This run uses the IHP SG13G2 PDK with a modified .lib file. The gates' delay, capacitance and power values were changed, so the results differ from those of the original IHP SG13G2. The other PDK files (.lef, .gds, wire RC) are unchanged.

`src/rtl/ro_multich_freq_meter_pkg.sv`:
```
// Shared definitions for the multi-channel ring-oscillator frequency meter:
// FSM state encoding and the fixed warm-up / settle phase lengths.
`timescale 1ns/1ps
package ro_multich_freq_meter_pkg;

  localparam int unsigned ClearCyc  = 4;
  localparam int unsigned SettleCyc = 4;

  typedef enum logic [2:0] {
    StIdle,
    StClear,
    StGate,
    StSettle,
    StSample,
    StDone
  } meter_state_e;

endpackage

```
`src/rtl/ro_edge_counter.sv`:
```
// Saturating rising-edge counter clocked by the selected oscillator.
// Clear and enable come from clk1-domain flops and are stable while it counts.
`timescale 1ns/1ps
module ro_edge_counter #(
  parameter int unsigned CW = 16
) (
  input  logic          i_clk,
  input  logic          i_clr,
  input  logic          i_en,
  output logic [CW-1:0] o_count
);

  logic [CW-1:0] r_count;

  always_ff @(posedge i_clk or posedge i_clr) begin
    if (i_clr) begin
      r_count <= '0;
    end else if (i_en && (r_count != '1)) begin
      r_count <= r_count + 1'b1;
    end
  end

  assign o_count = r_count;

endmodule

```
`src/rtl/ro_multich_freq_meter.sv`:
```
// Multi-channel RO frequency meter: gated edge counting over WIN_LEN clk1 cycles,
// 2**AVG_LOG2 windows summed per result, single-channel or round-robin scan.
`timescale 1ns/1ps
module ro_multich_freq_meter import ro_multich_freq_meter_pkg::*; #(
  parameter int unsigned NCH      = 4,
  parameter int unsigned CW       = 16,
  parameter int unsigned WIN_LEN  = 10000,
  parameter int unsigned AVG_LOG2 = 3,
  parameter int unsigned CHW      = $clog2(NCH)
) (
  input  logic                   clk1,
  input  logic                   rst_n,
  input  logic [NCH-1:0]         i_osc_in,
  output logic [NCH-1:0]         o_osc_en,
  input  logic                   i_run,
  input  logic                   i_scan_mode,
  input  logic [CHW-1:0]         i_ch_sel,
  output logic                   o_busy,
  output logic                   o_res_valid,
  input  logic                   i_res_ready,
  output logic [CHW-1:0]         o_res_ch,
  output logic [CW+AVG_LOG2-1:0] o_res_sum,
  output logic [CW-1:0]          o_res_avg,
  output logic                   o_res_sat
);

  localparam int unsigned AccW = CW + AVG_LOG2;
  localparam int unsigned IdxW = (AVG_LOG2 > 0) ? AVG_LOG2 : 1;
  localparam int unsigned PhW  = $clog2(WIN_LEN + ClearCyc + SettleCyc);
  localparam logic [IdxW-1:0] LastIdx = IdxW'((1 << AVG_LOG2) - 1);
  localparam logic [CHW-1:0]  LastCh  = CHW'(NCH - 1);
  localparam logic [CW-1:0]   CntMax  = '1;

  function automatic logic [CHW-1:0] map_ch(input logic [CHW-1:0] sel);
    return (32'(sel) >= NCH) ? '0 : sel;
  endfunction

  meter_state_e    r_state, w_state_d;
  logic [PhW-1:0]  r_cyc, w_cyc_d;
  logic [IdxW-1:0] r_idx, w_idx_d;
  logic [AccW-1:0] r_acc, w_acc_d;
  logic            r_sat, w_sat_d;
  logic [CHW-1:0]  r_ch, w_ch_d;
  logic            r_res_valid, w_res_valid_d;
  logic [CHW-1:0]  r_res_ch, w_res_ch_d;
  logic [AccW-1:0] r_res_sum, w_res_sum_d;
  logic            r_res_sat, w_res_sat_d;
  logic            r_gate, r_cnt_clr;
  logic            w_measuring;
  logic            w_osc_clk;
  logic [CW-1:0]   w_count;

  assign w_measuring = r_state inside {StClear, StGate, StSettle, StSample};
  assign w_osc_clk   = i_osc_in[r_ch];

  ro_edge_counter #(
    .CW (CW)
  ) u_edge_counter (
    .i_clk   (w_osc_clk),
    .i_clr   (r_cnt_clr),
    .i_en    (r_gate),
    .o_count (w_count)
  );

  always_comb begin
    w_state_d     = r_state;
    w_cyc_d       = r_cyc + 1'b1;
    w_idx_d       = r_idx;
    w_acc_d       = r_acc;
    w_sat_d       = r_sat;
    w_ch_d        = r_ch;
    w_res_valid_d = r_res_valid;
    w_res_ch_d    = r_res_ch;
    w_res_sum_d   = r_res_sum;
    w_res_sat_d   = r_res_sat;

    if (w_measuring && !i_run) begin
      // Abort: the partial accumulation is discarded.
      w_state_d = StIdle;
      w_cyc_d   = '0;
      w_idx_d   = '0;
      w_acc_d   = '0;
      w_sat_d   = 1'b0;
    end else begin
      unique case (r_state)
        StIdle: begin
          w_cyc_d = '0;
          if (i_run) begin
            w_ch_d    = i_scan_mode ? '0 : map_ch(i_ch_sel);
            w_state_d = StClear;
          end
        end
        StClear: begin
          if (r_cyc == PhW'(ClearCyc - 1)) begin
            w_cyc_d   = '0;
            w_state_d = StGate;
          end
        end
        StGate: begin
          if (r_cyc == PhW'(WIN_LEN - 1)) begin
            w_cyc_d   = '0;
            w_state_d = StSettle;
          end
        end
        StSettle: begin
          if (r_cyc == PhW'(SettleCyc - 1)) begin
            w_cyc_d   = '0;
            w_state_d = StSample;
          end
        end
        StSample: begin
          w_cyc_d = '0;
          w_acc_d = r_acc + AccW'(w_count);
          w_sat_d = r_sat | (w_count == CntMax);
          if (r_idx == LastIdx) begin
            w_state_d     = StDone;
            w_res_valid_d = 1'b1;
            w_res_ch_d    = r_ch;
            w_res_sum_d   = w_acc_d;
            w_res_sat_d   = w_sat_d;
          end else begin
            w_idx_d   = r_idx + 1'b1;
            w_state_d = StClear;
          end
        end
        StDone: begin
          // run is ignored here until the consumer takes the result.
          w_cyc_d = '0;
          if (i_res_ready) begin
            w_res_valid_d = 1'b0;
            w_acc_d       = '0;
            w_idx_d       = '0;
            w_sat_d       = 1'b0;
            if (i_scan_mode) begin
              w_ch_d = (r_ch == LastCh) ? '0 : r_ch + 1'b1;
            end else begin
              w_ch_d = map_ch(i_ch_sel);
            end
            w_state_d = i_run ? StClear : StIdle;
          end
        end
        default: w_state_d = StIdle;
      endcase
    end
  end

  always_ff @(posedge clk1) begin
    if (!rst_n) begin
      r_state     <= StIdle;
      r_cyc       <= '0;
      r_idx       <= '0;
      r_acc       <= '0;
      r_sat       <= 1'b0;
      r_ch        <= '0;
      r_res_valid <= 1'b0;
      r_res_ch    <= '0;
      r_res_sum   <= '0;
      r_res_sat   <= 1'b0;
      r_gate      <= 1'b0;
      r_cnt_clr   <= 1'b1;
    end else begin
      r_state     <= w_state_d;
      r_cyc       <= w_cyc_d;
      r_idx       <= w_idx_d;
      r_acc       <= w_acc_d;
      r_sat       <= w_sat_d;
      r_ch        <= w_ch_d;
      r_res_valid <= w_res_valid_d;
      r_res_ch    <= w_res_ch_d;
      r_res_sum   <= w_res_sum_d;
      r_res_sat   <= w_res_sat_d;
      r_gate      <= (w_state_d == StGate);
      // Counter held clear whenever no window is in progress or warming up.
      r_cnt_clr   <= (w_state_d == StIdle) || (w_state_d == StClear);
    end
  end

  assign o_busy      = (r_state != StIdle);
  assign o_osc_en    = w_measuring ? (NCH'(1) << r_ch) : '0;
  assign o_res_valid = r_res_valid;
  assign o_res_ch    = r_res_ch;
  assign o_res_sum   = r_res_sum;
  assign o_res_avg   = r_res_sum[AccW-1:AVG_LOG2];
  assign o_res_sat   = r_res_sat;

endmodule

```
`config.mk`:
```
export PLATFORM = ihp-sg13g2
export DESIGN_NAME = ro_multich_freq_meter
export DESIGN_NICKNAME = d
export VERILOG_FILES = /design/src/rtl/ro_multich_freq_meter_pkg.sv /design/src/rtl/ro_edge_counter.sv /design/src/rtl/ro_multich_freq_meter.sv
export SDC_FILE = /design/constraint.sdc
export NUM_CORES = 1
export LEC_CHECK = 0
export ABC_AREA = 1
export BUFFER_PORTS_ARGS = -buffer_cell sg13g2_buf_1
export CORE_ASPECT_RATIO = 0.7
export CORE_UTILIZATION = 23
export DETAILED_ROUTE_END_ITERATION = 8
export GPL_TIMING_DRIVEN = 0
export HOLD_SLACK_MARGIN = 0.15
export LIB_FILES = /design/modified/sg13g2_stdcell_typ_1p20V_25C.lib
export SLEW_MARGIN = 5
export SYNTH_ARGS = -nofsm -noshare
export SYNTH_HDL_FRONTEND = slang
export SYNTH_SLANG_ARGS = --single-unit
```
`constraint.sdc`:
```
create_clock -name clk1 -period 1.92 [get_ports clk1]
set_clock_uncertainty 0.2 [all_clocks]
set_input_delay 0.288 -clock clk1 [delete_from_list [all_inputs] [get_ports clk1]]
set_output_delay 0.288 -clock clk1 [all_outputs]
set_load 0.02 [all_outputs]
```
`ihp-sg13g2_excerpts/config.mk`:
```
# From ihp-sg13g2/config.mk (excerpt)
# The design's config.mk overrides what is set with ?=.
export DONT_USE_CELLS += \
sg13g2_lgcp_1 \
sg13g2_sighold \
sg13g2_slgcp_1 \
sg13g2_dfrbp_2
export IO_PLACER_V ?= Metal2
export IO_PLACER_H ?= Metal3
export CORE_MARGIN ?= 17.5
export PLACE_DENSITY ?= 0.65
export MIN_ROUTING_LAYER    ?= Metal2
export MAX_ROUTING_LAYER    ?= Metal5
```
`ihp-sg13g2_excerpts/tech.lef`:
```
# From ihp-sg13g2/lef/sg13g2_tech.lef (excerpt)
LAYER Metal1
  TYPE ROUTING ;
  DIRECTION HORIZONTAL ;
  PITCH 0.42 ;
  WIDTH 0.16 ;
END Metal1
LAYER Metal2
  TYPE ROUTING ;
  DIRECTION VERTICAL ;
  PITCH 0.48 ;
  WIDTH 0.20 ;
END Metal2
LAYER Metal3
  TYPE ROUTING ;
  DIRECTION HORIZONTAL ;
  PITCH 0.42 ;
  WIDTH 0.20 ;
END Metal3
LAYER Metal4
  TYPE ROUTING ;
  DIRECTION VERTICAL ;
  PITCH 0.48 ;
  WIDTH 0.20 ;
END Metal4
LAYER Metal5
  TYPE ROUTING ;
  DIRECTION HORIZONTAL ;
  PITCH 0.42 ;
  WIDTH 0.20 ;
END Metal5
# From ihp-sg13g2/lef/sg13g2_stdcell.lef (excerpt)
SITE CoreSite
  CLASS CORE ;
  SIZE 0.48 BY 3.78 ;
END CoreSite
```
`ihp-sg13g2_excerpts/setRC.tcl`:
```
# From ihp-sg13g2/setRC.tcl (excerpt)
# Resistance in kohm and capacitance in pF, per um of wire. Final timing uses extracted values instead.
set_layer_rc -layer Metal2 -resistance 2.53519E-03 -capacitance 1.69121E-04
set_layer_rc -layer Metal3 -resistance 1.54329E-03 -capacitance 1.82832E-04
set_layer_rc -layer Metal4 -resistance 6.31424E-04 -capacitance 1.66454E-04
set_layer_rc -layer Metal5 -resistance 6.84051E-04 -capacitance 8.57431E-05
set_wire_rc -signal -resistance 2.07259E-03 -capacitance 1.73072E-04
set_wire_rc -clock -resistance 2.48603E-03 -capacitance 1.44812E-04
```
`ihp-sg13g2_excerpts/modified/cells.lib`:
```
/* modified .lib (not the original values) */
/* An excerpt, not the whole library; the values are the modified ones that the flow read. It holds,
   for a selection of cell families, the type with the most instances after synthesis. The tables
   are samples, cut to their first index points. Other cells, attributes and tables are omitted. */
/* /design/modified/sg13g2_stdcell_typ_1p20V_25C.lib (modified) */
library (sg13g2_stdcell_typ_1p20V_25C) {
  delay_model : table_lookup;
  capacitive_load_unit (1,pf);
  leakage_power_unit : "1pW";
  time_unit : "1ns";
  voltage_unit : "1V";
  nom_voltage : 1.2;
  power_lut_template (POWER_7x7ds1) {
    variable_1 : input_transition_time;
    variable_2 : total_output_net_capacitance;
  }
  lu_table_template (TIMING_DELAY_7x7ds1) {
    variable_1 : input_net_transition;
    variable_2 : total_output_net_capacitance;
  }
  power_lut_template (passive_POWER_7x1ds1) {
    variable_1 : input_transition_time;
  }
  cell (sg13g2_a21oi_1) {
    area : 9.072;
    cell_leakage_power : 163.702;
    pin (Y) {
      direction : "output";
      function : "!((A1*A2)+B1)";
      max_capacitance : 0.3;
      timing () {
        related_pin : "A1";
        timing_sense : negative_unate;
        timing_type : combinational;
        cell_rise (TIMING_DELAY_7x7ds1) {
          index_1 ("0.0186, 0.0966, 0.174");
          index_2 ("0.001, 0.0234");
          values ( \
            "0.0347135, 0.13224", \
            "0.0537594, 0.15626", \
            "0.0641851, 0.176454" \
          );
        }
      }
      internal_power () {
        related_pin : "B1";
        rise_power (POWER_7x7ds1) {
          index_1 ("0.0186, 0.0966");
          index_2 ("0.001, 0.0234");
          values ( \
            "0.00337331, 0.00404636", \
            "0.0032839, 0.00367202" \
          );
        }
      }
    }
    pin (A1) {
      direction : "input";
      capacitance : 0.00268239;
    }
    pin (A2) {
      direction : "input";
      capacitance : 0.00271405;
    }
    pin (B1) {
      direction : "input";
      capacitance : 0.00256168;
    }
  }
  cell (sg13g2_and2_1) {
    area : 9.072;
    cell_leakage_power : 229.809;
    pin (X) {
      direction : "output";
      function : "(A*B)";
      max_capacitance : 0.3;
      timing () {
        related_pin : "A";
        timing_sense : positive_unate;
        timing_type : combinational;
        cell_rise (TIMING_DELAY_7x7ds1) {
          index_1 ("0.0186, 0.0966, 0.174");
          index_2 ("0.001, 0.0234");
          values ( \
            "0.0444193, 0.0905049", \
            "0.0659864, 0.112724", \
            "0.0801394, 0.127431" \
          );
        }
      }
    }
    pin (A) {
      direction : "input";
      capacitance : 0.00333075;
    }
    pin (B) {
      direction : "input";
      capacitance : 0.00332232;
    }
  }
  cell (sg13g2_buf_1) {
    area : 7.2576;
    cell_leakage_power : 209.602;
    pin (X) {
      direction : "output";
      function : "A";
      max_capacitance : 0.3;
      timing () {
        related_pin : "A";
        timing_sense : positive_unate;
        timing_type : combinational;
        cell_rise (TIMING_DELAY_7x7ds1) {
          index_1 ("0.0186, 0.0966");
          index_2 ("0.001, 0.0234");
          values ( \
            "0.0347906, 0.0807205", \
            "0.058082, 0.10446" \
          );
        }
      }
    }
    pin (A) {
      direction : "input";
      capacitance : 0.00305558;
    }
  }
  cell (sg13g2_dfrbpq_1) {
    area : 48.9888;
    cell_leakage_power : 1082.29;
    pin (Q) {
      direction : "output";
      function : "IQ";
      max_capacitance : 0.3;
      timing () {
        related_pin : "CLK";
        timing_sense : non_unate;
        timing_type : rising_edge;
        cell_rise (TIMING_DELAY_7x7ds1) {
          index_1 ("0.0186, 0.0966");
          index_2 ("0.001, 0.0234, 0.039");
          values ( \
            "0.139118, 0.197185, 0.235736", \
            "0.172556, 0.231135, 0.269789" \
          );
        }
      }
    }
    pin (CLK) {
      direction : "input";
      capacitance : 0.00301895;
      internal_power () {
        rise_power (passive_POWER_7x1ds1) {
          index_1 ("0.0186, 0.0966");
          values ( \
            "0.012041, 0.0116199" \
          );
        }
      }
    }
    pin (D) {
      direction : "input";
      capacitance : 0.00154739;
    }
    pin (RESET_B) {
      direction : "input";
      capacitance : 0.00554446;
    }
    ff (IQ,IQN) {
      clear : "RESET_B'";
      clocked_on : "CLK";
      next_state : "D";
    }
  }
  cell (sg13g2_inv_1) {
    area : 5.4432;
    cell_leakage_power : 120.966;
    pin (Y) {
      direction : "output";
      function : "!(A)";
      max_capacitance : 0.3;
      timing () {
        related_pin : "A";
        timing_sense : negative_unate;
        timing_type : combinational;
        cell_rise (TIMING_DELAY_7x7ds1) {
          index_1 ("0.0186, 0.0966");
          index_2 ("0.001, 0.0234, 0.039");
          values ( \
            "0.01748, 0.0721624, 0.108916", \
            "0.0338584, 0.108272, 0.146491" \
          );
        }
      }
    }
    pin (A) {
      direction : "input";
      capacitance : 0.00384238;
    }
  }
  cell (sg13g2_nand2_1) {
    area : 7.2576;
    cell_leakage_power : 172.241;
    pin (Y) {
      direction : "output";
      function : "!(A*B)";
      max_capacitance : 0.3;
      timing () {
        related_pin : "A";
        timing_sense : negative_unate;
        timing_type : combinational;
        cell_rise (TIMING_DELAY_7x7ds1) {
          index_1 ("0.0186, 0.0966, 0.174");
          index_2 ("0.001, 0.0234, 0.039");
          values ( \
            "0.0179472, 0.0686196, 0.102776", \
            "0.0345274, 0.102315, 0.13769", \
            "0.0428016, 0.129013, 0.168613" \
          );
        }
      }
      internal_power () {
        related_pin : "B";
        rise_power (POWER_7x7ds1) {
          index_1 ("0.0186, 0.0966");
          index_2 ("0.001, 0.0234");
          values ( \
            "0.00234014, 0.00251714", \
            "0.00215713, 0.00235383" \
          );
        }
      }
    }
    pin (A) {
      direction : "input";
      capacitance : 0.00346312;
    }
    pin (B) {
      direction : "input";
      capacitance : 0.00357374;
    }
  }
  cell (sg13g2_nor2_1) {
    area : 7.2576;
    cell_leakage_power : 100.337;
    pin (Y) {
      direction : "output";
      function : "!(A+B)";
      max_capacitance : 0.3;
      timing () {
        related_pin : "A";
        timing_sense : negative_unate;
        timing_type : combinational;
        cell_rise (TIMING_DELAY_7x7ds1) {
          index_1 ("0.0186, 0.0966");
          index_2 ("0.001, 0.0234, 0.039");
          values ( \
            "0.0385921, 0.159084, 0.24168", \
            "0.0603618, 0.187717, 0.270591" \
          );
        }
      }
    }
    pin (A) {
      direction : "input";
      capacitance : 0.00374004;
    }
    pin (B) {
      direction : "input";
      capacitance : 0.00359044;
    }
  }
  cell (sg13g2_o21ai_1) {
    area : 9.072;
    cell_leakage_power : 176.03;
    pin (Y) {
      direction : "output";
      function : "!((A1+A2)*B1)";
      max_capacitance : 0.3;
      timing () {
        related_pin : "A1";
        timing_sense : negative_unate;
        timing_type : combinational;
        cell_rise (TIMING_DELAY_7x7ds1) {
          index_1 ("0.0186, 0.0966, 0.174");
          index_2 ("0.001, 0.0234, 0.039");
          values ( \
            "0.082215, 0.275061, 0.40711", \
            "0.117278, 0.314919, 0.447317", \
            "0.140077, 0.349031, 0.481913" \
          );
        }
      }
    }
    pin (A1) {
      direction : "input";
      capacitance : 0.00316926;
    }
    pin (A2) {
      direction : "input";
      capacitance : 0.00314016;
    }
    pin (B1) {
      direction : "input";
      capacitance : 0.00301705;
    }
  }
  cell (sg13g2_or2_1) {
    area : 9.072;
    cell_leakage_power : 180.385;
    pin (X) {
      direction : "output";
      function : "(A+B)";
      max_capacitance : 0.3;
      timing () {
        related_pin : "A";
        timing_sense : positive_unate;
        timing_type : combinational;
        cell_rise (TIMING_DELAY_7x7ds1) {
          index_1 ("0.0186, 0.0966, 0.174");
          index_2 ("0.001, 0.0234, 0.039");
          values ( \
            "0.042275, 0.0917557, 0.124331", \
            "0.0701478, 0.120021, 0.152636", \
            "0.0881227, 0.138648, 0.171232" \
          );
        }
      }
    }
    pin (A) {
      direction : "input";
      capacitance : 0.00278969;
    }
    pin (B) {
      direction : "input";
      capacitance : 0.00259575;
    }
  }
  cell (sg13g2_tiehi) {
    area : 7.2576;
    cell_leakage_power : 86.5185;
    pin (L_HI) {
      direction : "output";
      function : "1";
    }
  }
  cell (sg13g2_xnor2_1) {
    area : 14.5152;
    cell_leakage_power : 315.523;
    pin (Y) {
      direction : "output";
      function : "!(A^B)";
      max_capacitance : 0.3;
      timing () {
        related_pin : "A";
        timing_sense : non_unate;
        timing_type : combinational;
        cell_rise (TIMING_DELAY_7x7ds1) {
          index_1 ("0.0186, 0.0966, 0.174");
          index_2 ("0.001, 0.0234, 0.039");
          values ( \
            "0.0380773, 0.13049, 0.193443", \
            "0.0573565, 0.153008, 0.216215", \
            "0.069333, 0.172457, 0.23621" \
          );
        }
      }
    }
    pin (A) {
      direction : "input";
      capacitance : 0.00663371;
    }
    pin (B) {
      direction : "input";
      capacitance : 0.00600421;
    }
  }
}
```
(results with the modified .lib)
Use of the excerpt's cells after synthesis --
Cells by type:
- nand2_1 | count 87, area of all instances 631.4 um2
- dfrbpq_1 | count 83, area of all instances 4066.1 um2
- nor2_1 | count 67, area of all instances 486.3 um2
- inv_1 | count 64, area of all instances 348.4 um2
- a21oi_1 | count 63, area of all instances 571.5 um2
- o21ai_1 | count 29, area of all instances 263.1 um2
- buf_1 | count 29, area of all instances 210.5 um2
- xnor2_1 | count 24, area of all instances 348.4 um2
- and2_1 | count 9, area of all instances 81.6 um2
- or2_1 | count 1, area of all instances 9.1 um2
- tiehi | count 1, area of all instances 7.3 um2
- types not in the excerpt (18) | count 97, area of all instances 1061.3 um2
- all cells | count 554, area of all instances 8084.9 um2

(results with the modified .lib)
==> reports/metrics.json <==
{
  "power.density_cell_area_mw_per_mm2": 383.0,
  "cpPeakStageDelay_ps": 260,
  "arrival_time_at_the_worst_endpoint_ps": 1700,
  "netlist_instances": 554,
  "postSynthRegisterBits": 83,
  "hold_violations": 0,
  "grt_max_degree": 17,
  "start_util_pct": 23.32,
  "route.metal4.wl_microns": 283,
  "synth.area.top_cells": "dfrbpq_1 50%, nand2_1 7.8%, a21oi_1 7.1%, nor2_1 6.0%, inv_1 4.3%",
  "setup.worst_path.start_class": "flop",
  "io_buffer_count": 53,
  "synth-seq-area-share_pct": 50.29,
  "failing_checks": "fanout limit",
  "total_of_endpoints_with_negative_setup_slack_in_the_final_report": 0,
  "placed_cells_incl_taps": 690,
  "drt_pre_antenna_iters": 4,
  "numCtsBuffers": 17,
  "route.metal3.wl_microns": 8618,
  "wirelength_metal2_microns": 8238,
  "placementRows": 41,
  "synth.cell_area_sq_mm": 0.008085,
  "run_status": "finished, violations left",
  "detail_route.wirelength_microns": 17140,
  "post-route-util_pct": 31.67,
  "preCtsSetupSlack_ps": -8.559,
  "crit_path_cell_trace": "nand2_2 > nor2b_2 > nand2_2 > nor2_2 > and2_1 > nand2_1 > nor2b_2 > nand2_1 > inv_1 > nand3_1 > nor2_2 > nand2_1 > xor2_1 > nor2_1 > dlygate4sd3_1",
  "maxSlewHeadroom_pct": 91.10,
  "vias_per_cell": 5.097,
  "drc": 0,
  "final_cell_mix": "117 x buf_1, 83 x dfrbpq_1, 82 x nand2_1",
  "path_class": "flop to flop",
  "sum_of_internal_switching_and_leakage_power_mw": 4.205,
  "stdcell_area_sq_mm": 0.01098,
  "crit_top_cell": "nand2_1",
  "n_antenna_cell": 0,
  "number_of_max_fanout_violations_in_the_final_report": 1,
  "chipWidth_microns": 259.1,
  "overflow": 0,
  "layout-area-overhead-vs-synth_pct": 35.79,
  "coreArea_sq_mm": 0.03467,
  "finalWorstPathRequiredPeriod_ps": 1780,
  "power.share.sequential_pct": 51.1,
  "fin_ws_ps": 140.5,
  "clkTransAtPathRegs_ps": 20,
  "cell_leakage_power_nw": 2361,
  "worst_path_dominant_cell_family": "simple AND/OR/NAND/NOR gates",
  "fin_crit_sh_pct": 92.68,
  "max-clock-path-buffers": 2,
  "detailed_place.area_sq_mm": 0.009072,
  "unclocked_pins": 16,
  "unconstrained_endpoints": 16,
  "number_of_global_route_vias_before_repair": 4162,
  "worst_skew_pair.late_latency_ps": 230,
  "maxCapViolations": 0,
  "drive_above_1_share_pct": 7.888,
  "nNetsFinal": 786,
  "worst-path-max-fanout": 3,
  "synth_largest_area_cell": "dfrbpq_1",
  "sw_pwr_uw": 717.5,
  "p_comb_share_pct": 2.8,
  "gp_routability_congestion": 0.5191,
  "timing.critical_path.required_ps": 1840,
  "clockRootBuffer": "buf_8",
  "internal-power_mw": 3.485,
  "critical_path.reg2reg.startpoint": "r_cyc[0]$_SDFF_PP0_",
  "htree_num_levels": 4,
  "dp_hpwl_microns": 12840,
  "first_pass_grt_wire_length_microns": 26830,
  "number_of_antenna_violations_at_the_first_check_in_global_routing": 0,
  "worstHoldPathType": "flop to flop",
  "yosys.cell_types.count": 29,
  "crit_path_start": "r_cyc[0]$_SDFF_PP0_",
  "synthesis.area_per_instance_sq_um": 14.59,
  "synth_warnings": 1,
  "detailedRoute.firstIterationViolations": 194,
  "detailroute.via_count": 4006,
  "floorplan.die.height_microns": 191.9,
  "routed_wire_length_per_instance_microns": 21.81,
  "layout.cells.most_common": "buf_1",
  "crit_slowest_cell": "dlygate4sd3_1",
  "well_tap_count": 0,
  "final-instance-count-excl-fill": 786,
  "globalRouteTotalUtil_pct": 4.759,
  "fmax_mhz": 562.0,
  "final.setup.tns_ps": 0,
  "cp.buffers_inverters": 2,
  "clk_network_pwr_share_pct": 46.1,
  "synth_largest_type_area_fraction_pct": 50.29,
  "worst_hold_slack_across_all_endpoints_ps": 138.6,
  "drtAntennaViolNets": 0,
  "worst_setup_path_end_kind": "flop",
  "worst_hold_start": "o_res_sum[4]$_SDFFE_PN0P_",
  "ir_worst_vdd_uv": 10110,
  "swShare_pct": 17.06,
  "die_area_sq_mm": 0.04971,
  "design.portCount": 55,
  "worstMarginPinSlew_ps": 223.3,
  "slew_violations": 0,
  "cts_tree": "done"
}
==> power groups by stage <==
stage	clock, mW	sequential [mW]	combinational, mW
6_report	1.94	2.15	0.118
5_1_grt	2.03	2.15	0.132
4_1_cts	1.96	2.15	0.114
3_5_place_dp	0	2.16	0.102
3_3_place_gp	0	2.16	0.0953
2_1_floorplan	0	2.16	0.0657
==> cell families (layout without fill, tap and decap cells) <==
kind of cell,after synthesis,in the layout,synth area share (%)
AO/OA/AOI/OAI,102,102,11.96
XOR/XNOR,36,36,6.463
buffers and inverters,97,263,7.541
flip-flops,83,83,50.29
other,1,67,0.08977
AND/OR/NAND/NOR,235,235,23.65
==> registers in the layout, summed over array words and instances (netlist names), 2 cells and up <==
| name | flops |
|---|---|
| r_state | 3 |
| r_ch | 2 |
| r_acc | 19 |
| u_edge_counter.o_count | 16 |
| r_idx | 3 |
| o_res_sum | 19 |
| o_res_ch | 2 |
| r_cyc | 14 |
==> cell type report <==
class,count,area [sq um]
fill,2261,23690
sequential,83,4066
multi-input combinational,373,3447
timing repair buffer,136,1526
clock buffer,30,843.7
tie,67,486.3
inverter,68,399.2
buffer,29,210.5
==> tightest hold or removal path: cells and delay by family (launching register included) <==
kind | cells | cell delay (ps)
flops | 1 | 170
compound gates | 2 | 140
==> Yosys cell counts <==
library cell / count
inv_1: 64
nand2_1: 87
o21ai_1: 29
and3_1: 2
nor2b_2: 2
buf_1: 29
inv_8: 2
a221oi_1: 1
a21o_1: 1
dfrbpq_1: 83
a22oi_1: 3
and3_2: 1
or2_1: 1
nand2b_1: 8
nor2_2: 9
nor2_1: 67
inv_2: 2
a21oi_1: 63
a21oi_2: 5
nand4_1: 1
nor3_1: 15
tiehi: 1
nand2_2: 10
and2_1: 9
xor2_1: 12
nor4_1: 3
xnor2_1: 24
nand3_1: 10
nor2b_1: 10
==> worst paths after layout <==
path,cells past startpoint,slack [ps],end
setup / recovery,15,140,r_cyc[13]$_SDFF_PP0_
hold / removal,2,140,o_res_sum[4]$_SDFFE_PN0P_
setup reg to reg,15,140,r_cyc[13]$_SDFF_PP0_
hold reg to reg,2,140,o_res_sum[4]$_SDFFE_PN0P_
==> layer usage <==
layer	GRT usage (%)	vias to the layer above	share of wire, %
Metal2	10.35	1754	48
Metal4	0	0	1.7
Metal1	-	2197	-
Metal3	8.790	55	50
Metal5	0	-	0
==> repair_timing <==
item                       in CTS  in global routing
hold buffers                   59                  0
pin swaps                       0                  4
setup endpoints to repair       8                 16
setup buffers                   0                  7
gates resized for setup         1                 13
hold endpoints to repair       57                  0
Note: power is estimated with default switching activity, not from simulation.
